Note: the PDK is modified. The flow below ran on IHP SG13G2 with a modified .lib file, in which the cells' delays, pin capacitances and power were randomly rescaled. The results are therefore not those of the original IHP SG13G2. The other PDK files (.lef, .gds, wire RC) are unchanged.

==> src/rtl/hero_motion.sv <==
// hero_motion: per-frame hero movement integrator (walk, jump arc, gravity).
// A frame counter divides clk_1ms into physics frames; all motion state
// updates on the edge that ends the last cycle of each frame.
// Optional feature macro: VARIABLE_JUMP_EN (releasing jump during the rise
// cuts the arc short). When undefined, every launched jump runs the full arc.
`timescale 1ns/1ps

module hero_motion #(
    parameter int FRAME_MS  = 16,
    parameter int X_INIT    = 32,
    parameter int X_MIN     = 0,
    parameter int X_MAX     = 608,
    parameter int GROUND_Y  = 400,
    parameter int WALK_STEP = 2,
    parameter int JUMP_V    = 12,
    parameter int GRAVITY   = 1,
    parameter int VMAX      = 8
) (
    input  logic       clk_1ms,
    input  logic       rst_n,
    input  logic       left,
    input  logic       right,
    input  logic       jump,
    output logic [9:0] hero_x,
    output logic [8:0] hero_y,
    output logic       facing_left,
    output logic       airborne,
    output logic       frame_tick
);

    localparam int CNT_W = $clog2(FRAME_MS);
    localparam logic [CNT_W-1:0] CNT_LAST = CNT_W'(FRAME_MS - 1);

    localparam logic signed [11:0] XMIN_S = 12'(X_MIN);
    localparam logic signed [11:0] XMAX_S = 12'(X_MAX);
    localparam logic signed [11:0] STEP_S = 12'(WALK_STEP);

    localparam logic [4:0] JUMP_V5  = 5'(JUMP_V);
    localparam logic [4:0] GRAV5    = 5'(GRAVITY);
    localparam logic [4:0] VMAX5    = 5'(VMAX);
    localparam logic [9:0] GROUND10 = 10'(GROUND_Y);
    localparam logic [8:0] GROUND9  = 9'(GROUND_Y);
    localparam logic [9:0] XINIT10  = 10'(X_INIT);

    localparam logic [1:0] S_GROUND = 2'd0;
    localparam logic [1:0] S_RISE   = 2'd1;
    localparam logic [1:0] S_FALL   = 2'd2;

    logic [CNT_W-1:0] cnt;
    logic             tick;
    logic             jump_p1;
    logic             jump_edge;
    logic             jump_req;
    logic [1:0]       state;
    logic [4:0]       vy;

    logic [1:0]       state_nx;
    logic [4:0]       vy_nx;
    logic [8:0]       y_nx;
    logic [9:0]       x_nx;
    logic             face_nx;
    logic [5:0]       v_fall;
    logic [9:0]       y_sum;
    logic             top_hit;

    // Move left by one step, clamped at the left edge.
    function automatic logic [9:0] walk_left(input logic [9:0] x);
        logic signed [11:0] t;
        t = $signed({2'b00, x}) - STEP_S;
        if (t < XMIN_S)
            t = XMIN_S;
        return t[9:0];
    endfunction

    // Move right by one step, clamped at the right edge.
    function automatic logic [9:0] walk_right(input logic [9:0] x);
        logic signed [11:0] t;
        t = $signed({2'b00, x}) + STEP_S;
        if (t > XMAX_S)
            t = XMAX_S;
        return t[9:0];
    endfunction

    assign tick      = (cnt == CNT_LAST);
    assign jump_edge = jump & ~jump_p1;
    assign airborne  = (state != S_GROUND);

    // Frame counter and registered frame pulse aligned with the new position.
    always_ff @(posedge clk_1ms or negedge rst_n) begin
        if (!rst_n) begin
            cnt        <= '0;
            frame_tick <= 1'b0;
        end else begin
            cnt        <= tick ? '0 : cnt + CNT_W'(1);
            frame_tick <= tick;
        end
    end

    // Jump edge capture; the request lives for at most one frame.
    always_ff @(posedge clk_1ms or negedge rst_n) begin
        if (!rst_n) begin
            jump_p1  <= 1'b0;
            jump_req <= 1'b0;
        end else begin
            jump_p1 <= jump;
            if (tick)
                jump_req <= 1'b0;
            else if (jump_edge)
                jump_req <= 1'b1;
        end
    end

    // Horizontal next position: walk only when exactly one direction is held.
    always_comb begin
        x_nx    = hero_x;
        face_nx = facing_left;
        if (left & ~right) begin
            x_nx    = walk_left(hero_x);
            face_nx = 1'b1;
        end else if (right & ~left) begin
            x_nx    = walk_right(hero_x);
            face_nx = 1'b0;
        end
    end

    // Vertical next state: launch, decelerating rise, accelerating fall, landing.
    always_comb begin
        state_nx = state;
        vy_nx    = vy;
        y_nx     = hero_y;
        v_fall   = '0;
        y_sum    = '0;
        top_hit  = 1'b0;
        case (state)
            S_GROUND: begin
                // An edge in the tick cycle itself still counts for this frame.
                if (jump_req | jump_edge) begin
                    state_nx = S_RISE;
                    vy_nx    = JUMP_V5;
                end
            end
            S_RISE: begin
                top_hit = (hero_y <= {4'd0, vy});
                y_nx    = top_hit ? 9'd0 : hero_y - {4'd0, vy};
                vy_nx   = vy - GRAV5;
                // Apex decided on the speed used this frame, so the last
                // GRAVITY-sized step is still applied before falling.
                if ((vy <= GRAV5) || top_hit) begin
                    state_nx = S_FALL;
                    vy_nx    = 5'd0;
                end
`ifdef VARIABLE_JUMP_EN
                if (!jump) begin
                    state_nx = S_FALL;
                    vy_nx    = 5'd0;
                    y_nx     = hero_y;
                end
`endif
            end
            S_FALL: begin
                v_fall = {1'b0, vy} + {1'b0, GRAV5};
                if (v_fall > {1'b0, VMAX5})
                    v_fall = {1'b0, VMAX5};
                y_sum = {1'b0, hero_y} + {4'd0, v_fall};
                if (y_sum >= GROUND10) begin
                    state_nx = S_GROUND;
                    vy_nx    = 5'd0;
                    y_nx     = GROUND9;
                end else begin
                    vy_nx = v_fall[4:0];
                    y_nx  = y_sum[8:0];
                end
            end
            default: begin
                state_nx = S_GROUND;
                vy_nx    = 5'd0;
                y_nx     = GROUND9;
            end
        endcase
    end

    // Motion registers: commit next values once per frame.
    always_ff @(posedge clk_1ms or negedge rst_n) begin
        if (!rst_n) begin
            hero_x      <= XINIT10;
            hero_y      <= GROUND9;
            facing_left <= 1'b0;
            state       <= S_GROUND;
            vy          <= 5'd0;
        end else if (tick) begin
            hero_x      <= x_nx;
            hero_y      <= y_nx;
            facing_left <= face_nx;
            state       <= state_nx;
            vy          <= vy_nx;
        end
    end

endmodule
==> config.mk <==
export PLATFORM = ihp-sg13g2
export DESIGN_NAME = hero_motion
export DESIGN_NICKNAME = d
export VERILOG_FILES = /design/src/rtl/hero_motion.sv
export SDC_FILE = /design/constraint.sdc
export NUM_CORES = 1
export LEC_CHECK = 0
export ABC_AREA = 1
export ABC_CLOCK_PERIOD_IN_PS = 2100
export CORE_ASPECT_RATIO = 1.2
export CORE_MARGIN = 20
export CORE_UTILIZATION = 53
export DETAILED_ROUTE_END_ITERATION = 8
export DONT_BUFFER_PORTS = 1
export LIB_FILES = /design/modified/sg13g2_stdcell_typ_1p20V_25C.lib
export PLACE_DENSITY = 0.69
export REMOVE_ABC_BUFFERS = 1
export SLEW_MARGIN = 20
export SYNTH_ARGS = -nofsm -noshare
export SYNTH_HDL_FRONTEND = slang
export SYNTH_SLANG_ARGS = --single-unit
==> constraint.sdc <==
create_clock -name clk_1ms -period 2.1 [get_ports clk_1ms]
set_clock_uncertainty 0.1 [all_clocks]
set_input_delay 0.42 -clock clk_1ms [delete_from_list [all_inputs] [get_ports clk_1ms]]
set_output_delay 0.42 -clock clk_1ms [all_outputs]
set_load 0.02 [all_outputs]
==> ihp-sg13g2_excerpts/config.mk <==
# Some lines of ihp-sg13g2/config.mk
# The design's config.mk overrides what is set with ?=.
export DONT_USE_CELLS += \
sg13g2_lgcp_1 \
sg13g2_sighold \
sg13g2_slgcp_1 \
sg13g2_dfrbp_2
export IO_PLACER_V ?= Metal2
export IO_PLACER_H ?= Metal3
export MIN_ROUTING_LAYER    ?= Metal2
export MAX_ROUTING_LAYER    ?= Metal5
==> ihp-sg13g2_excerpts/tech.lef <==
# Some lines of ihp-sg13g2/lef/sg13g2_tech.lef
LAYER Metal2
  TYPE ROUTING ;
  DIRECTION VERTICAL ;
  PITCH 0.48 ;
  WIDTH 0.20 ;
END Metal2
LAYER Metal3
  TYPE ROUTING ;
  DIRECTION HORIZONTAL ;
  PITCH 0.42 ;
  WIDTH 0.20 ;
END Metal3
LAYER Metal4
  TYPE ROUTING ;
  DIRECTION VERTICAL ;
  PITCH 0.48 ;
  WIDTH 0.20 ;
END Metal4
LAYER Metal5
  TYPE ROUTING ;
  DIRECTION HORIZONTAL ;
  PITCH 0.42 ;
  WIDTH 0.20 ;
END Metal5
# Some lines of ihp-sg13g2/lef/sg13g2_stdcell.lef
SITE CoreSite
  CLASS CORE ;
  SIZE 0.48 BY 3.78 ;
END CoreSite
==> ihp-sg13g2_excerpts/setRC.tcl <==
# Some lines of ihp-sg13g2/setRC.tcl
# kohm/um and pF/um, for estimates until the routed wires are extracted.
set_layer_rc -layer Metal2 -resistance 2.53519E-03 -capacitance 1.69121E-04
set_layer_rc -layer Metal3 -resistance 1.54329E-03 -capacitance 1.82832E-04
set_layer_rc -layer Metal4 -resistance 6.31424E-04 -capacitance 1.66454E-04
set_layer_rc -layer Metal5 -resistance 6.84051E-04 -capacitance 8.57431E-05
set_wire_rc -signal -resistance 2.07259E-03 -capacitance 1.73072E-04
set_wire_rc -clock -resistance 2.48603E-03 -capacitance 1.44812E-04
==> ihp-sg13g2_excerpts/modified/cells.lib <==
/* modified .lib: these are not the original PDK's values */
/* Excerpt of the modified library that the flow read. It holds, for a selection of cell families,
   the type with the most total area after synthesis of the first run. It also covers part of the
   worst setup path after layout of the first run. Delay tables are given for some arcs of that
   path, cut to the rows and columns near its slews and loads. The other tables are samples, cut to
   their first index points. Other cells, attributes and tables are omitted. */
/* /design/modified/sg13g2_stdcell_typ_1p20V_25C.lib (modified) */
library (sg13g2_stdcell_typ_1p20V_25C) {
  delay_model : table_lookup;
  capacitive_load_unit (1,pf);
  leakage_power_unit : "1pW";
  time_unit : "1ns";
  voltage_unit : "1V";
  nom_voltage : 1.2;
  power_lut_template (POWER_7x7ds1) {
    variable_1 : input_transition_time;
    variable_2 : total_output_net_capacitance;
  }
  lu_table_template (TIMING_DELAY_7x7ds1) {
    variable_1 : input_net_transition;
    variable_2 : total_output_net_capacitance;
  }
  power_lut_template (passive_POWER_7x1ds1) {
    variable_1 : input_transition_time;
  }
  cell (sg13g2_a21oi_1) {
    area : 9.072;
    cell_leakage_power : 124.78;
    pin (Y) {
      direction : "output";
      function : "!((A1*A2)+B1)";
      timing () {
        related_pin : "A1";
        timing_sense : negative_unate;
        timing_type : combinational;
        cell_fall (TIMING_DELAY_7x7ds1) {
          index_1 ("0.0186, 0.0966");
          index_2 ("0.001, 0.0234");
          values ( \
            "0.0390923, 0.132934", \
            "0.0679463, 0.174524" \
          );
        }
      }
    }
    pin (A1) {
      direction : "input";
      capacitance : 0.00244128;
      rise_capacitance : 0.0024186;
      fall_capacitance : 0.00246396;
    }
    pin (A2) {
      direction : "input";
      capacitance : 0.00247009;
      rise_capacitance : 0.00250761;
      fall_capacitance : 0.00243256;
    }
    pin (B1) {
      direction : "input";
      capacitance : 0.00233141;
      rise_capacitance : 0.00238853;
      fall_capacitance : 0.00227431;
    }
  }
  cell (sg13g2_and3_1) {
    area : 12.7008;
    cell_leakage_power : 183.328;
    pin (X) {
      direction : "output";
      function : "(A*B*C)";
      timing () {
        related_pin : "A";
        timing_sense : positive_unate;
        timing_type : combinational;
        cell_rise (TIMING_DELAY_7x7ds1) {
          index_1 ("0.0186, 0.0966, 0.174");
          index_2 ("0.001, 0.0234, 0.039");
          values ( \
            "0.133053, 0.244952, 0.310017", \
            "0.180116, 0.292771, 0.358262", \
            "0.214377, 0.329303, 0.394827" \
          );
        }
      }
    }
    pin (A) {
      direction : "input";
      capacitance : 0.00192715;
      rise_capacitance : 0.00192174;
      fall_capacitance : 0.00193255;
    }
    pin (B) {
      direction : "input";
      capacitance : 0.00191095;
      rise_capacitance : 0.00194296;
      fall_capacitance : 0.00187894;
    }
    pin (C) {
      direction : "input";
      capacitance : 0.00191708;
      rise_capacitance : 0.00195822;
      fall_capacitance : 0.00187595;
    }
  }
  cell (sg13g2_buf_1) {
    area : 7.2576;
    cell_leakage_power : 127.968;
    pin (X) {
      direction : "output";
      function : "A";
      timing () {
        related_pin : "A";
        timing_sense : positive_unate;
        timing_type : combinational;
        cell_rise (TIMING_DELAY_7x7ds1) {
          index_1 ("0.0186, 0.0966");
          index_2 ("0.001, 0.0234");
          values ( \
            "0.0516889, 0.119928", \
            "0.0862933, 0.155197" \
          );
        }
      }
    }
    pin (A) {
      direction : "input";
      capacitance : 0.00165227;
      rise_capacitance : 0.00167369;
      fall_capacitance : 0.00163086;
    }
  }
  cell (sg13g2_dfrbpq_1) {
    area : 48.9888;
    cell_leakage_power : 699.407;
    pin (Q) {
      direction : "output";
      function : "IQ";
    }
    pin (CLK) {
      direction : "input";
      capacitance : 0.00246502;
      rise_capacitance : 0.00264272;
      fall_capacitance : 0.00225769;
      internal_power () {
        rise_power (passive_POWER_7x1ds1) {
          index_1 ("0.0186, 0.0966");
          values ( \
            "0.0165702, 0.0159907" \
          );
        }
      }
    }
    pin (D) {
      direction : "input";
      capacitance : 0.00126346;
      rise_capacitance : 0.00125448;
      fall_capacitance : 0.00127245;
    }
    pin (RESET_B) {
      direction : "input";
      capacitance : 0.00452713;
      rise_capacitance : 0.00453597;
      fall_capacitance : 0.00451976;
    }
    ff (IQ,IQN) {
      clear : "RESET_B'";
      clocked_on : "CLK";
      next_state : "D";
    }
  }
  cell (sg13g2_dfrbpq_2) {
    area : 50.8032;
    pin (Q) {
      direction : "output";
      function : "IQ";
      timing () {
        related_pin : "CLK";
        timing_sense : non_unate;
        timing_type : rising_edge;
        cell_rise (TIMING_DELAY_7x7ds1) {
          index_1 ("0.0186, 0.0966, 0.174");
          index_2 ("0.001, 0.0468");
          values ( \
            "0.159105, 0.227283", \
            "0.194777, 0.262946", \
            "0.219179, 0.287333" \
          );
        }
      }
    }
    pin (CLK) {
      direction : "input";
      capacitance : 0.00247336;
      rise_capacitance : 0.00265137;
      fall_capacitance : 0.00226568;
    }
    pin (D) {
      direction : "input";
      capacitance : 0.00126672;
      rise_capacitance : 0.00125786;
      fall_capacitance : 0.00127558;
    }
    pin (RESET_B) {
      direction : "input";
      capacitance : 0.00456634;
      rise_capacitance : 0.00457556;
      fall_capacitance : 0.00455866;
    }
    ff (IQ,IQN) {
      clear : "RESET_B'";
      clocked_on : "CLK";
      next_state : "D";
    }
  }
  cell (sg13g2_inv_1) {
    area : 5.4432;
    cell_leakage_power : 51.6626;
    pin (Y) {
      direction : "output";
      function : "!(A)";
      timing () {
        related_pin : "A";
        timing_sense : negative_unate;
        timing_type : combinational;
        cell_fall (TIMING_DELAY_7x7ds1) {
          index_1 ("0.0186, 0.0966");
          index_2 ("0.001, 0.0234");
          values ( \
            "0.022071, 0.0800845", \
            "0.0440495, 0.130813" \
          );
        }
      }
    }
    pin (A) {
      direction : "input";
      capacitance : 0.00252336;
      rise_capacitance : 0.0025689;
      fall_capacitance : 0.00247782;
    }
  }
  cell (sg13g2_nand2_1) {
    area : 7.2576;
    cell_leakage_power : 77.9958;
    pin (Y) {
      direction : "output";
      function : "!(A*B)";
      internal_power () {
        related_pin : "B";
        rise_power (POWER_7x7ds1) {
          index_1 ("0.0186, 0.0966, 0.174");
          index_2 ("0.001, 0.0234, 0.039");
          values ( \
            "0.00264705, 0.00284726, 0.00281376", \
            "0.00244003, 0.00266253, 0.00266958", \
            "0.00259791, 0.00257885, 0.0026292" \
          );
        }
      }
    }
    pin (A) {
      direction : "input";
      capacitance : 0.00207787;
      rise_capacitance : 0.0021079;
      fall_capacitance : 0.00204784;
    }
    pin (B) {
      direction : "input";
      capacitance : 0.00214425;
      rise_capacitance : 0.00222914;
      fall_capacitance : 0.00205934;
    }
  }
  cell (sg13g2_nand3_1) {
    area : 9.072;
    pin (Y) {
      direction : "output";
      function : "!(A*B*C)";
      timing () {
        related_pin : "C";
        timing_sense : negative_unate;
        timing_type : combinational;
        cell_rise (TIMING_DELAY_7x7ds1) {
          index_1 ("0.0186, 0.0966");
          index_2 ("0.001, 0.0234");
          values ( \
            "0.0367223, 0.112196", \
            "0.0722517, 0.163323" \
          );
        }
      }
    }
    pin (A) {
      direction : "input";
      capacitance : 0.00207343;
      rise_capacitance : 0.00209933;
      fall_capacitance : 0.00204754;
    }
    pin (B) {
      direction : "input";
      capacitance : 0.00216683;
      rise_capacitance : 0.00224274;
      fall_capacitance : 0.00209093;
    }
    pin (C) {
      direction : "input";
      capacitance : 0.002145;
      rise_capacitance : 0.00223218;
      fall_capacitance : 0.00205782;
    }
  }
  cell (sg13g2_nor2_1) {
    area : 7.2576;
    cell_leakage_power : 93.7036;
    pin (Y) {
      direction : "output";
      function : "!(A+B)";
      internal_power () {
        related_pin : "B";
        rise_power (POWER_7x7ds1) {
          index_1 ("0.0186, 0.0966");
          index_2 ("0.001, 0.0234, 0.039");
          values ( \
            "0.00315613, 0.00374646, 0.00375", \
            "0.00303827, 0.00338857, 0.00343876" \
          );
        }
      }
    }
    pin (A) {
      direction : "input";
      capacitance : 0.00218929;
      rise_capacitance : 0.00216877;
      fall_capacitance : 0.00220981;
    }
    pin (B) {
      direction : "input";
      capacitance : 0.00210172;
      rise_capacitance : 0.00215479;
      fall_capacitance : 0.00204864;
    }
  }
  cell (sg13g2_nor2_2) {
    area : 10.8864;
    pin (Y) {
      direction : "output";
      function : "!(A+B)";
      timing () {
        related_pin : "B";
        timing_sense : negative_unate;
        timing_type : combinational;
        cell_rise (TIMING_DELAY_7x7ds1) {
          index_1 ("0.0186, 0.0966");
          index_2 ("0.001, 0.0234");
          values ( \
            "0.0419322, 0.134078", \
            "0.0696396, 0.179877" \
          );
        }
      }
    }
    pin (A) {
      direction : "input";
      capacitance : 0.00417839;
      rise_capacitance : 0.00414547;
      fall_capacitance : 0.00421131;
    }
    pin (B) {
      direction : "input";
      capacitance : 0.00403511;
      rise_capacitance : 0.00414081;
      fall_capacitance : 0.00392941;
    }
  }
  cell (sg13g2_o21ai_1) {
    area : 9.072;
    cell_leakage_power : 143.103;
    pin (Y) {
      direction : "output";
      function : "!((A1+A2)*B1)";
      timing () {
        related_pin : "A1";
        timing_sense : negative_unate;
        timing_type : combinational;
        cell_rise (TIMING_DELAY_7x7ds1) {
          index_1 ("0.0186, 0.0966");
          index_2 ("0.001, 0.0234");
          values ( \
            "0.0768677, 0.257171", \
            "0.109651, 0.294437" \
          );
        }
      }
    }
    pin (A1) {
      direction : "input";
      capacitance : 0.00313554;
      rise_capacitance : 0.00322169;
      fall_capacitance : 0.0030494;
    }
    pin (A2) {
      direction : "input";
      capacitance : 0.00310676;
      rise_capacitance : 0.00328061;
      fall_capacitance : 0.0029329;
    }
    pin (B1) {
      direction : "input";
      capacitance : 0.00298496;
      rise_capacitance : 0.00306865;
      fall_capacitance : 0.00290127;
    }
  }
  cell (sg13g2_tielo) {
    area : 7.2576;
    cell_leakage_power : 49.1708;
    pin (L_LO) {
      direction : "output";
      function : "0";
    }
  }
  cell (sg13g2_xnor2_1) {
    area : 14.5152;
    cell_leakage_power : 163.604;
    pin (Y) {
      direction : "output";
      function : "!(A^B)";
      timing () {
        related_pin : "A";
        timing_sense : non_unate;
        timing_type : combinational;
        cell_rise (TIMING_DELAY_7x7ds1) {
          index_1 ("0.0186, 0.0966");
          index_2 ("0.001, 0.0234, 0.039");
          values ( \
            "0.0630995, 0.216241, 0.320563", \
            "0.0950478, 0.253556, 0.3583" \
          );
        }
      }
    }
    pin (A) {
      direction : "input";
      capacitance : 0.00483474;
      rise_capacitance : 0.00486328;
      fall_capacitance : 0.0048062;
    }
    pin (B) {
      direction : "input";
      capacitance : 0.00437595;
      rise_capacitance : 0.00439426;
      fall_capacitance : 0.00435763;
    }
  }
}
Results with the modified .lib:
## Yosys cells after proc, flatten, opt, wreduce, memory -nomap -nowiden

Cells that the tools add are included.
W data, S select, Z words.

- Bits in registers: 34
- Output and inout port bits: 22

- Add/subtract/negate cells: 7
- Order comparisons: 6
- Eq/ne operators: 6
- Mux-type cells: 22
- Bitwise operators: 8
- Reduce and logical (&&, ||, !) cells: 9

Operators with widths:

| kind | count |
|---|---|
| $mux W10 | 4 |
| $pmux W9 S3 | 1 |
| $mux W9 | 2 |
| $mux W5 | 3 |
| $pmux W5 S3 | 1 |
| $mux W6 | 2 |
| $add A10 B2 Y11 const B | 1 |
| $gt A11 B10 Y1 const B | 1 |
| $lt A11 B1 Y1 const B | 1 |
| $sub A10 B2 Y11 const B | 1 |
| $add A9 B6 Y10 | 1 |
| $ge A10 B9 Y1 const B | 1 |
| $le A9 B5 Y1 | 1 |
| $sub A9 B5 Y9 | 1 |
| $add A5 B1 Y6 const B | 1 |
| $gt A6 B4 Y1 const B | 1 |
| $mux W2 | 3 |
| $ne A2 B2 Y1 const B | 3 |
| $pmux W2 S3 | 1 |
| $reduce_and A2 Y1 | 3 |
| $reduce_bool A2 Y1 | 3 |
| $le A5 B1 Y1 const B | 1 |
| $sub A5 B1 Y5 const B | 1 |
| $add A4 B1 Y4 const B | 1 |
| other kinds (11) | 19 |

## Longest topological paths before layout

Gate-level depths: netlist of the first run.

- Depth after elaboration: 8
- Gate-level depth with buffers: 18

## Worst setup path before layout of the first run

Ideal clock, no wire load.

- Kind: register -> register
- Start: register hero_y[0]
- End: register hero_y[4]
- Library setup time: 118 ps
- Arrival time: 1409 ps
- Required time: 1882 ps
- Setup slack: 472 ps
- Cell stages (with the launch flop): 15
- Path buffers: 1
- Clock period less this slack: 1628 ps
- Path through: dfrbpq_1 -> inv_1 -> nor2_1 -> nor2b_2 -> a21oi_2 -> nand2_2 -> nand3_1 -> a21oi_1 -> nand3_1 -> nand2_1 -> nand3_1 -> nand2_2 -> buf_8 -> nand3b_1 -> a21oi_1

- Word-level cells in the longest chain between the ends: 4
- Elaborated cells between the ends (all ways): 7
- Classes of those cells: 2 x add/sub; 2 x order compare; 3 x mux

Ends and longest elaborated chain:

| what | RTL line | RTL |
|---|---|---|
| start: declaration | 25 | `output logic [8:0] hero_y,` |
| start signal: assignment | 192 | `hero_y <= y_nx;` |
| $add A9 B6 Y10 | 164 | `y_sum = {1'b0, hero_y} + {4'd0, v_fall};` |
| $ge A10 B9 Y1 | 165 | `if (y_sum >= GROUND10) begin` |
| $mux W9 | 165 |  |
| $pmux W9 S3 * | 134 | `case (state)` |

Mark *: on every way between the ends. The rest lies on a longest branch, timed or not.
A chain may end at the register's enable or synchronous reset.

## Worst setup path in the final report of the first run

- Start: register hero_y[0]
- End: register hero_y[0]

Same word-level chain as after synthesis.

## Cells and area after synthesis of the first run, for the excerpt's cell types

Instances and area:

| cell type | count | area (µm²) |
|---|---|---|
| dfrbpq_1 | 33 | 1616.6 |
| nor2_1 | 54 | 391.9 |
| nand2_1 | 51 | 370.1 |
| a21oi_1 | 38 | 344.7 |
| inv_1 | 43 | 234.1 |
| nand3_1 | 22 | 199.6 |
| xnor2_1 | 11 | 159.7 |
| o21ai_1 | 14 | 127.0 |
| nor2_2 | 4 | 43.5 |
| buf_1 | 4 | 29.0 |
| and3_1 | 1 | 12.7 |
| tielo | 1 | 7.3 |
| types not in the excerpt (16) | 46 | 525.9 |
| all cells | 322 | 4062.2 |

## Slew, load and delay along the final worst setup path of the first run

Extracted parasitics: loads include the wires, and delays are computed at the effective capacitance, not at the whole load.

- Kind: register -> register
- Clock arrival at the launching flip-flop: 0.2149 ns

Arc by arc:

| cell type | pins | edges | input wire delay (ns) | slew at the input (ns) | fanout | load (pF) | cell delay (ns) |
|---|---|---|---|---|---|---|---|
| dfrbpq_2 | CLK to Q | rise to rise | 0.0000 | 0.0407 | 5 | 0.0349 | 0.2194 |
| inv_1 | A to Y | rise to fall | 0.0002 | 0.0773 | 1 | 0.0050 | 0.0530 |
| nor2_2 | B to Y | fall to rise | 0.0000 | 0.0354 | 2 | 0.0101 | 0.0869 |
| nor2b_2 | B_N to Y | rise to rise | 0.0001 | 0.0806 | 2 | 0.0100 | 0.1829 |
| buf_1 | A to X | rise to rise | 0.0002 | 0.0851 | 1 | 0.0031 | 0.0876 |
| buf_1 | A to X | rise to rise | 0.0000 | 0.0262 | 1 | 0.0061 | 0.0705 |
| buf_1 | A to X | rise to rise | 0.0001 | 0.0354 | 1 | 0.0071 | 0.0778 |
| buf_1 | A to X | rise to rise | 0.0001 | 0.0398 | 1 | 0.0037 | 0.0694 |
| buf_1 | A to X | rise to rise | 0.0000 | 0.0267 | 1 | 0.0087 | 0.0788 |
| buf_1 | A to X | rise to rise | 0.0001 | 0.0461 | 1 | 0.0066 | 0.0810 |
| buf_1 | A to X | rise to rise | 0.0001 | 0.0381 | 1 | 0.0045 | 0.0711 |
| buf_1 | A to X | rise to rise | 0.0001 | 0.0297 | 1 | 0.0068 | 0.0743 |
| buf_1 | A to X | rise to rise | 0.0001 | 0.0384 | 1 | 0.0068 | 0.0783 |
| buf_1 | A to X | rise to rise | 0.0001 | 0.0388 | 1 | 0.0036 | 0.0685 |
| buf_1 | A to X | rise to rise | 0.0000 | 0.0260 | 1 | 0.0041 | 0.0645 |
| buf_1 | A to X | rise to rise | 0.0000 | 0.0277 | 1 | 0.0062 | 0.0715 |
| buf_1 | A to X | rise to rise | 0.0001 | 0.0358 | 1 | 0.0086 | 0.0826 |
| buf_1 | A to X | rise to rise | 0.0001 | 0.0460 | 1 | 0.0040 | 0.0731 |
| buf_1 | A to X | rise to rise | 0.0000 | 0.0281 | 1 | 0.0035 | 0.0635 |
| buf_1 | A to X | rise to rise | 0.0000 | 0.0253 | 1 | 0.0087 | 0.0781 |
| buf_1 | A to X | rise to rise | 0.0002 | 0.0459 | 1 | 0.0102 | 0.0919 |
| nor2_1 | B to Y | rise to fall | 0.0002 | 0.0525 | 1 | 0.0024 | 0.0474 |
| nand3_1 | C to Y | fall to rise | 0.0000 | 0.0348 | 1 | 0.0034 | 0.0526 |
| a21oi_1 | A1 to Y | rise to fall | 0.0000 | 0.0608 | 1 | 0.0034 | 0.0655 |

- Arrival time: 2.2072 ns
- Required time: 2.1039 ns
- Setup slack: -0.1034 ns

Results with the modified .lib:
==> results of run 1 <==
[worst paths after layout]
check                                 startpoint                     to  slack [ns]
max in group asynchronous                  rst_n   jump_req$_DFFE_PN0P_        1.68
setup reg to reg           hero_y[0]$_DFFE_PN0P_  hero_y[0]$_DFFE_PN0P_       -0.10
min in group asynchronous                  rst_n  hero_y[3]$_DFFE_PN0P_        0.19
setup / recovery           hero_y[0]$_DFFE_PN0P_  hero_y[0]$_DFFE_PN0P_       -0.10
hold reg to reg                 cnt[0]$_DFF_PN0_       cnt[0]$_DFF_PN0_        0.15
hold / removal                              jump      jump_p1$_DFF_PN0_        0.13
[power groups by stage]
stage          sequential [mW]  clock [mW]  combinational [mW]
6_report                  1.33       0.361               0.148
5_1_grt                   1.34       0.399               0.164
4_1_cts                   1.33       0.369               0.130
3_5_place_dp              1.35           0               0.130
3_3_place_gp              1.35           0               0.128
2_1_floorplan             1.34           0               0.105
[sequential cells by signal, summed over array words and instances, names as in the netlist]
register / flops
hero_y: 9
frame_tick: 1
cnt: 4
facing_left: 1
jump_req: 1
jump_p1: 1
state: 2
vy: 5
hero_x: 9
[worst max-delay path, cell delays in order, from the launching register on]
cell and delay, ns:
dfrbpq_2 0.22, inv_1 0.05, nor2_2 0.09, nor2b_2 0.18
buf_1 0.09, buf_1 0.07, buf_1 0.08, buf_1 0.07
buf_1 0.08, buf_1 0.08, buf_1 0.07, buf_1 0.07
buf_1 0.08, buf_1 0.07, buf_1 0.06, buf_1 0.07
buf_1 0.08, buf_1 0.07, buf_1 0.06, buf_1 0.08
buf_1 0.09, nor2_1 0.05, nand3_1 0.05, a21oi_1 0.07
[metal layers]
| metal | up-vias | part of all wire (%) |
|---|---|---|
| Metal1 | 1159 | - |
| Metal2 | 986 | 51 |
| Metal3 | 111 | 40 |
| Metal4 | 0 | 8.9 |
| Metal5 | - | 0 |
[stage by stage]
stage	setup slack, ns	total power, mW	cell area, um2	util [%]	instances
after global routing	-0.286	1.90	4540	62.8	375
after detailed placement	0.0477	1.48	4080	56.5	327
after CTS	0.0310	1.83	4250	58.8	343
after floorplan	0.451	1.44	4010	-	317
after global placement	0.0740	1.48	4080	56.5	327
final	-0.103	1.84	4540	62.8	375
[cell families after synthesis]
group	synth area share, %
AND/OR/NAND/NOR	31.2
buffers and inverters	7.86
XOR/XNOR	6.07
AO/OA/AOI/OAI	14.9
other	0.179
flip-flops	39.8
[area by class of cell]
cell class / count / area, um2 / share of cell area, %
flip-flops and latches: 33 / 1620 / 35.8
inverters: 47 / 269 / 5.92
repair buffers: 42 / 323 / 7.12
multi-input cells: 236 / 2150 / 47.3
clock inverters: 7 / 38.1 / 0.840
clock buffers: 9 / 131 / 2.88
tie cells: 1 / 7.26 / 0.160
[cells in the mapped netlist (5+ instances only)]
library cell | instances | area share, %
nor2_1 | 54 | 9.6
nand2_1 | 51 | 9.1
inv_1 | 43 | 5.8
a21oi_1 | 38 | 8.5
dfrbpq_1 | 33 | 40
nand3_1 | 22 | 4.9
o21ai_1 | 14 | 3.1
xnor2_1 | 11 | 3.9
a22oi_1 | 6 | 1.6
xor2_1 | 6 | 2.1
nand2_2 | 5 | 1.3
nor3_1 | 5 | 1.1
[repair_timing]
action / CTS / global route
endpoints found under the setup margin: 0 / 12
setup buffers: 0 / 32
resized for setup: 0 / 14
==> impl_metrics.yaml, run 1 <==
outcome:
  outcome: "complete, but fails checks"
  violations: "setup timing"
final_layout:
  layout-area-overhead-vs-synth_pct: 11.7
  drive_above_1_share_pct: 10.7
  final_nets: 375
  layout_commonest_cell: "nor2_1"
  nFillCells: 403
  antenna_cells: 0
  final_cell_mix: "nor2_1 (52), inv_1 (49), nand2_1 (47), buf_1 (40), a21oi_1 (37)"
global_routing:
  grt_usage_pct: 6.73
  grt_pass1_vias: 2024
  grt_pass1_wl_um: 12000
  antenna_found_initial: 0
  grt_busiest_layer: "Metal2"
  metal4_usage_pct: 0
  use_metal2_pct: 18.2
  grt_max_degree: 34
  overflow: 0
  metal3_usage_pct: 9.87
place:
  io_buffers: 0
  gp_congestion: 0.495
  dpl.hpwl_um: 5640
route:
  route.vias.total: 2256
  route.metal3.wl_um: 3280
  routed-wl-metal4_um: 727
  post_drt_via_cell_ratio: 6.02
  drt_iter0_drc: 199
  ant_nets: 0
  wire_per_inst_um: 21.8
  drc_errors: 0
  wl_metal2_um: 4180
  wl_um: 8190
  dr.pass1.iters: 4
timing:
  setup_slack_ns: -0.103
  drv_fanout: 0
  period_share_pct: 105
  finalHoldViolations: 0
  fmax_mhz: 454
  timing.hold.ws_ns: 0.128
  finalSetupViolCount: 1
  post-route-min-period_ns: 2.20
  slew_viol_final: 0
  tightest_slew_ns: 0.363
  setup_tns_ns: -0.103
  relSlewSlack_pct: 85.5
  grt_setup_unrepaired: "true"
floorplanning:
  core_region_area_um2: 7230
  nWellTaps: 0
  die_area_um2: 16300
  die_h_um: 136
  fp.dieW_um: 120
  rows: 24
  io_pins: 27
  start_util_pct: 56.2
synth:
  synthesis.area_um2: 4060
  ys_seq_elements: 33
  ys_seq_area_share_pct: 39.8
  postSynthAreaPerCell_um2: 12.6
  synth_cell_types: 28
  ys_warn_count: 1
  ys.flop_type: "dfrbpq_1"
  synthCells: 322
power:
  p_seq_share_pct: 72.4
  sw_frac_of_total_pct: 14.1
  clock_power_share_pct: 19.6
  p_sw_mw: 0.260
  intPower_mw: 1.58
  pwr_density_cell_nw_per_um2: 406
  power_leakage_nw: 173
  ir_worst_vdd_mv: 4.10
  combPwrFrac_pct: 8.0
clock_tree:
  cts_tree: "built"
  cts_buffers: 9
  insertion_delay_ns: 0.22
  cts-htree-levels: 3
  cts_root_buf: "buf_4"
  clkSlewWorstSetupHoldPaths_ns: 0.04
  cts.sinks: 33
  clockBufferDepth: 2
  holdBufCountCts: 0
flow_run:
  drv_cap: 0
hold_path:
  min_path_type: "in -> reg"
  holdPathStages: 0
setup_path:
  crit_arrival_ns: 2.21
  crit_path_end_kind: "register"
  cp-start-kind: "register"
  r2r_cells: 23
  required_ns: 2.10
  path_max_fanout: 5
  critical_path_class: "reg -> reg"
Note: power is estimated with default switching activity, not from simulation.
==> inputs of run 2 (changes only) <==
- PLACE_DENSITY: 0.69 -> 0.7
Results with the modified .lib:
==> run 2 against run 1 <==
The flow now finishes without violations. Sequential share of layout area is 1.0 points higher. Clock power is 1% lower. Combinational power is 3% lower. Count of clock-buffer cells in the layout stayed put. Wire length is 6.6% lower. Sequential power hardly changed. Setup slack better by 0.24 ns. Core utilization is 1.7 points lower. Non-clock buffer count is 17 lower. Design area is 2.7% lower. Highest routed layer is now Metal5. Maximum frequency is 12% higher.
==> impl_metrics.yaml, run 2 (same netlist as run 1, synthesis figures left out) <==
outcome:
  outcome: "finished clean"
final_layout:
  final_cell_mix: "nor2_1 (53), inv_1 (49), nand2_1 (46), a21oi_1 (37), dfrbpq_1 (29)"
  antenna_cells: 0
  top_regs: "hero_x (9), hero_y (9), vy (5)"
  multi_input_area_um2: 2150
  drive_above_1_share_pct: 11.2
  layout-area-overhead-vs-synth_pct: 8.66
  ff_latch_area_um2: 1620
  layout_commonest_cell: "nor2_1"
  fin_util_pct: 61.1
  final_nets: 358
  nFillCells: 425
floorplanning:
  nWellTaps: 0
  start_util_pct: 56.2
  io_pins: 27
  core_region_area_um2: 7230
  die_h_um: 136
  rows: 24
  fp.dieW_um: 120
  die_area_um2: 16300
global_routing:
  grt_pass1_vias: 2045
  antenna_found_initial: 0
  grt_usage_pct: 6.66
  grt_pass1_wl_um: 12000
  grt_max_degree: 34
  overflow: 0
timing:
  slew_viol_final: 0
  relSlewSlack_pct: 87.3
  tightest_slew_ns: 0.320
  post-route-min-period_ns: 1.96
  setup_tns_ns: 0
  period_share_pct: 93.4
  drv_fanout: 0
  grt_setup_unrepaired: "true"
  fmax_mhz: 510
  finalSetupViolCount: 0
  timing.hold.ws_ns: 0.125
  finalHoldViolations: 0
hold_path:
  min_path_type: "in -> reg"
power:
  ir_worst_vdd_mv: 8.19
  power_leakage_nw: 174
  pwr_density_cell_nw_per_um2: 416
clock_tree:
  cts_tree: "built"
  cts_root_buf: "buf_4"
  clockBufferDepth: 2
  cts.sinks: 33
  cts-htree-levels: 3
  clkSlewWorstSetupHoldPaths_ns: 0.04
  insertion_delay_ns: 0.22
  cts_buffers: 9
  holdBufCountCts: 0
setup_path:
  required_ns: 2.10
  crit_slowest_cell: "nand3_1"
  crit_chain: "nor2_2 > nand3_1 > nor2_2 > a21oi_2 > nand2_2 > nand3_1 > buf_2 > nand2_2 > nand3_1 > a21oi_1 > nand3_1 > nand2_2 > buf_8 > nand3b_1 > a21oi_1"
  critical_path_class: "reg -> reg"
  crit_path_frequent_cell: "nand3_1"
  crit_arrival_ns: 1.96
  cpPeakStageDelay_ns: 0.20
  path_max_fanout: 7
  cp-start-kind: "register"
  crit_path_end_kind: "register"
route:
  wl_um: 7650
  route.vias.total: 2104
  dr.pass1.iters: 4
  wire_per_inst_um: 21.4
  drt_iter0_drc: 140
  ant_nets: 0
  post_drt_via_cell_ratio: 5.88
  drc_errors: 0
place:
  gp_congestion: 0.508
  dpl.hpwl_um: 5730
  io_buffers: 0
flow_run:
  drv_cap: 0
-- run 2: final timing paths --
path | startpoint | to | slack (ns) | cells past startpoint
hold reg to reg | cnt[0]$_DFF_PN0_ | cnt[0]$_DFF_PN0_ | 0.15 | 1
setup reg to reg | vy[3]$_DFFE_PN0P_ | vy[1]$_DFFE_PN0P_ | 0.14 | 15
min in group asynchronous | rst_n | hero_x[6]$_DFFE_PN0P_ | 0.19 | 0
hold / removal | jump | jump_p1$_DFF_PN0_ | 0.12 | 0
setup / recovery | vy[3]$_DFFE_PN0P_ | vy[1]$_DFFE_PN0P_ | 0.14 | 15
max in group asynchronous | rst_n | jump_p1$_DFF_PN0_ | 1.68 | 0
-- run 2: layout make-up --
class                   count  area share [%]
inverters                  47            6.08
clock buffers               9            2.96
multi-input cells         236            48.6
flip-flops and latches     33            36.8
repair buffers             25            4.52
clock inverters             7           0.863
tie cells                   1           0.164
-- run 2: metal layers --
layer | global-route usage, % | wire, um | vias to the layer above
Metal5 | 0 | 29 | -
Metal4 | 0 | 204 | 2
Metal3 | 9.81 | 3150 | 36
Metal2 | 17.9 | 4260 | 937
Metal1 | - | - | 1129
-- run 2: worst max-delay path, delay by kind of cell (launching register included) --
kind / cells / cell delay [ns]
AOI/OAI and AO/OA: 3 / 0.25
DFF: 1 / 0.18
and+or+nand+nor: 10 / 1.10
buffers and inverters: 2 / 0.22
-- run 2: through the flow --
step	instances	instance area (um2)	power [mW]	setup slack (ns)
2_1_floorplan	317	4010	1.44	0.451
3_3_place_gp	330	4100	1.48	0.0646
3_5_place_dp	330	4100	1.48	0.0833
4_1_cts	346	4270	1.83	0.0580
5_1_grt	358	4410	1.90	-0.0276
6_report	358	4410	1.84	0.138
-- run 2: where the power goes --
group | switching [mW] | total [mW] | internal, mW
registers | 0.0341 | 1.34 | 1.30
logic | 0.0725 | 0.143 | 0.0705
clock network | 0.148 | 0.357 | 0.209
-- run 2: repair_timing --
item	in CTS	in global routing
gates resized for setup	0	14
setup buffers	0	12
setup endpoints to repair	0	12
==> inputs of run 3 (changes only) <==
- CORE_MARGIN: 20 -> 24
- CORE_UTILIZATION: 53 -> 60
- CTS_BUF_LIST: unset -> sg13g2_buf_8
- PLACE_DENSITY: 0.7 -> 0.78
Results with the modified .lib:
==> run 3 against run 2 <==
Register-to-register slack improved by 0.02 ns. Sequential cell count did not move. Design area rose by 0.29%. Critical path type unchanged.
==> impl_metrics.yaml, run 3 (same netlist as run 1, synthesis figures left out) <==
outcome:
  outcome: "finished clean"
timing:
  period_share_pct: 92.5
  setup_slack_ns: 0.159
  finalSetupViolCount: 0
  relSlewSlack_pct: 86.7
  drv_fanout: 0
  fmax_mhz: 515
  post-route-min-period_ns: 1.94
  timing.hold.ws_ns: 0.165
  finalHoldViolations: 0
  tightest_slew_ns: 0.332
  slew_viol_final: 0
route:
  dr.pass1.iters: 4
  drt_iter0_drc: 114
  post_drt_via_cell_ratio: 5.97
  wire_per_inst_um: 21.3
  wl_um: 7510
  drc_errors: 0
  ant_nets: 0
  route.vias.total: 2100
final_layout:
  drive_above_1_share_pct: 10.2
  stdcell_area_um2: 4430
  layout-area-overhead-vs-synth_pct: 8.98
  final_nets: 352
  antenna_cells: 0
  layout_commonest_cell: "nor2_1"
  top_regs: "hero_x (9), hero_y (9), vy (5)"
  final_cell_mix: "nor2_1 (53), inv_1 (49), nand2_1 (48), a21oi_1 (37), dfrbpq_1 (32)"
clock_tree:
  cts_root_buf: "buf_8"
  cts.sinks: 33
  cts_buffers: 9
  clockBufferDepth: 2
  clkSlewWorstSetupHoldPaths_ns: 0.03
  insertion_delay_ns: 0.16
  cts-htree-levels: 3
  cts_tree: "built"
global_routing:
  grt_max_degree: 34
  grt_usage_pct: 6.16
  grt_pass1_vias: 2007
  grt_pass1_wl_um: 12000
  antenna_found_initial: 0
  overflow: 0
place:
  gp_congestion: 0.476
  post-place-ws_ns: 0.0756
  placed_area_um2: 4080
  dpl.hpwl_um: 5610
  io_buffers: 0
floorplanning:
  core_region_area_um2: 6510
  io_pins: 27
  nWellTaps: 0
  fp.dieW_um: 123
  die_area_um2: 17000
  start_util_pct: 62.4
  rows: 23
  die_h_um: 138
setup_path:
  crit_family: "simple AND/OR/NAND/NOR gates"
  timing.rr.end: "hero_y[4]$_DFFE_PN1P_"
  critical_path_class: "reg -> reg"
  crit_chain: "nor2_2 > nand3_1 > nor2_2 > a21oi_2 > nand2_2 > nand3_1 > buf_2 > nand2_2 > nand3_1 > a21oi_1 > nand3_1 > nand2_2 > buf_2 > nand3b_1 > a21oi_1"
  crit_path_frequent_cell: "nand3_1"
  cpPeakStageDelay_ns: 0.19
  r2r_setup_slack_ns: 0.16
  crit_slowest_cell: "dfrbpq_1"
  crit_arrival_ns: 1.89
  path_buf_inv: 2
  required_ns: 2.04
  reg2reg_from: "vy[3]$_DFFE_PN0P_"
  path_max_fanout: 5
  crit_path_end_kind: "register"
  r2r_cells: 15
  cp-start-kind: "register"
hold_path:
  hold_path_startpoint: "cnt[3]$_DFF_PN0_"
  min_path_type: "reg -> reg"
  holdPathStages: 1
  hold_path_end: "cnt[3]$_DFF_PN0_"
power:
  power_leakage_nw: 146
  pwr_density_cell_nw_per_um2: 462
  ir_worst_vdd_mv: 8.45
flow_run:
  drv_cap: 0
run 3: worst max-delay path by stage:
stage	start	end	slack (ns)	depth (start not counted)
detailed placement	vy[1]$_DFFE_PN0P_	hero_y[4]$_DFFE_PN1P_	0.08	15
global placement	vy[1]$_DFFE_PN0P_	hero_y[6]$_DFFE_PN0P_	0.1	15
global route	vy[3]$_DFFE_PN0P_	hero_y[6]$_DFFE_PN0P_	-0.002	15
finish	vy[3]$_DFFE_PN0P_	hero_y[4]$_DFFE_PN1P_	0.16	15
CTS	vy[3]$_DFFE_PN0P_	hero_y[4]$_DFFE_PN1P_	0.06	16
floorplan	hero_y[0]$_DFFE_PN0P_	vy[0]$_DFFE_PN0P_	0.45	16
run 3: through the flow:
step | utilization, % | power [mW] | TNS [ns] | instances
after floorplan | - | 1.44 | 0 | 317
final | 68.0 | 2.04 | 0 | 352
after CTS | 66.6 | 2.05 | 0 | 343
after global placement | 62.7 | 1.47 | 0 | 327
after global routing | 68.0 | 2.11 | -0.00395 | 352
after detailed placement | 62.7 | 1.48 | 0 | 327
run 3: power breakdown:
part	internal (mW)	switching [mW]
sequential	1.30	0.0343
clock	0.403	0.167
combinational	0.0643	0.0702
total	1.77	0.272
run 3: area by class of cell:
class                   count  area [um2]
repair buffers             19         143
clock inverters             7        38.1
flip-flops and latches     33        1620
multi-input cells         236        2140
clock buffers               9         212
fillers                   330        2080
inverters                  47         269
tie cells                   1        7.26
run 3: routing by layer:
metal	GRT usage, %	wire length (um)
Metal2	16.3	4010
Metal3	9.07	3130
Metal4	0.162	371
Metal5	0	0
run 3: worst register-to-register path, stage delays in order (launching register included):
cell and delay (ns):
dfrbpq_1 0.19, nor2_2 0.14, nand3_1 0.18, nor2_2 0.14
a21oi_2 0.06, nand2_2 0.05, nand3_1 0.07, buf_2 0.11
nand2_2 0.05, nand3_1 0.13, a21oi_1 0.11, nand3_1 0.11
nand2_2 0.09, buf_2 0.12, nand3b_1 0.11, a21oi_1 0.08
run 3: timing repair:
item,CTS,global route
hold buffers,0,0
resized for setup,0,8
endpoints found under the hold margin,0,0
endpoints found under the setup margin,0,12
setup buffers,0,9
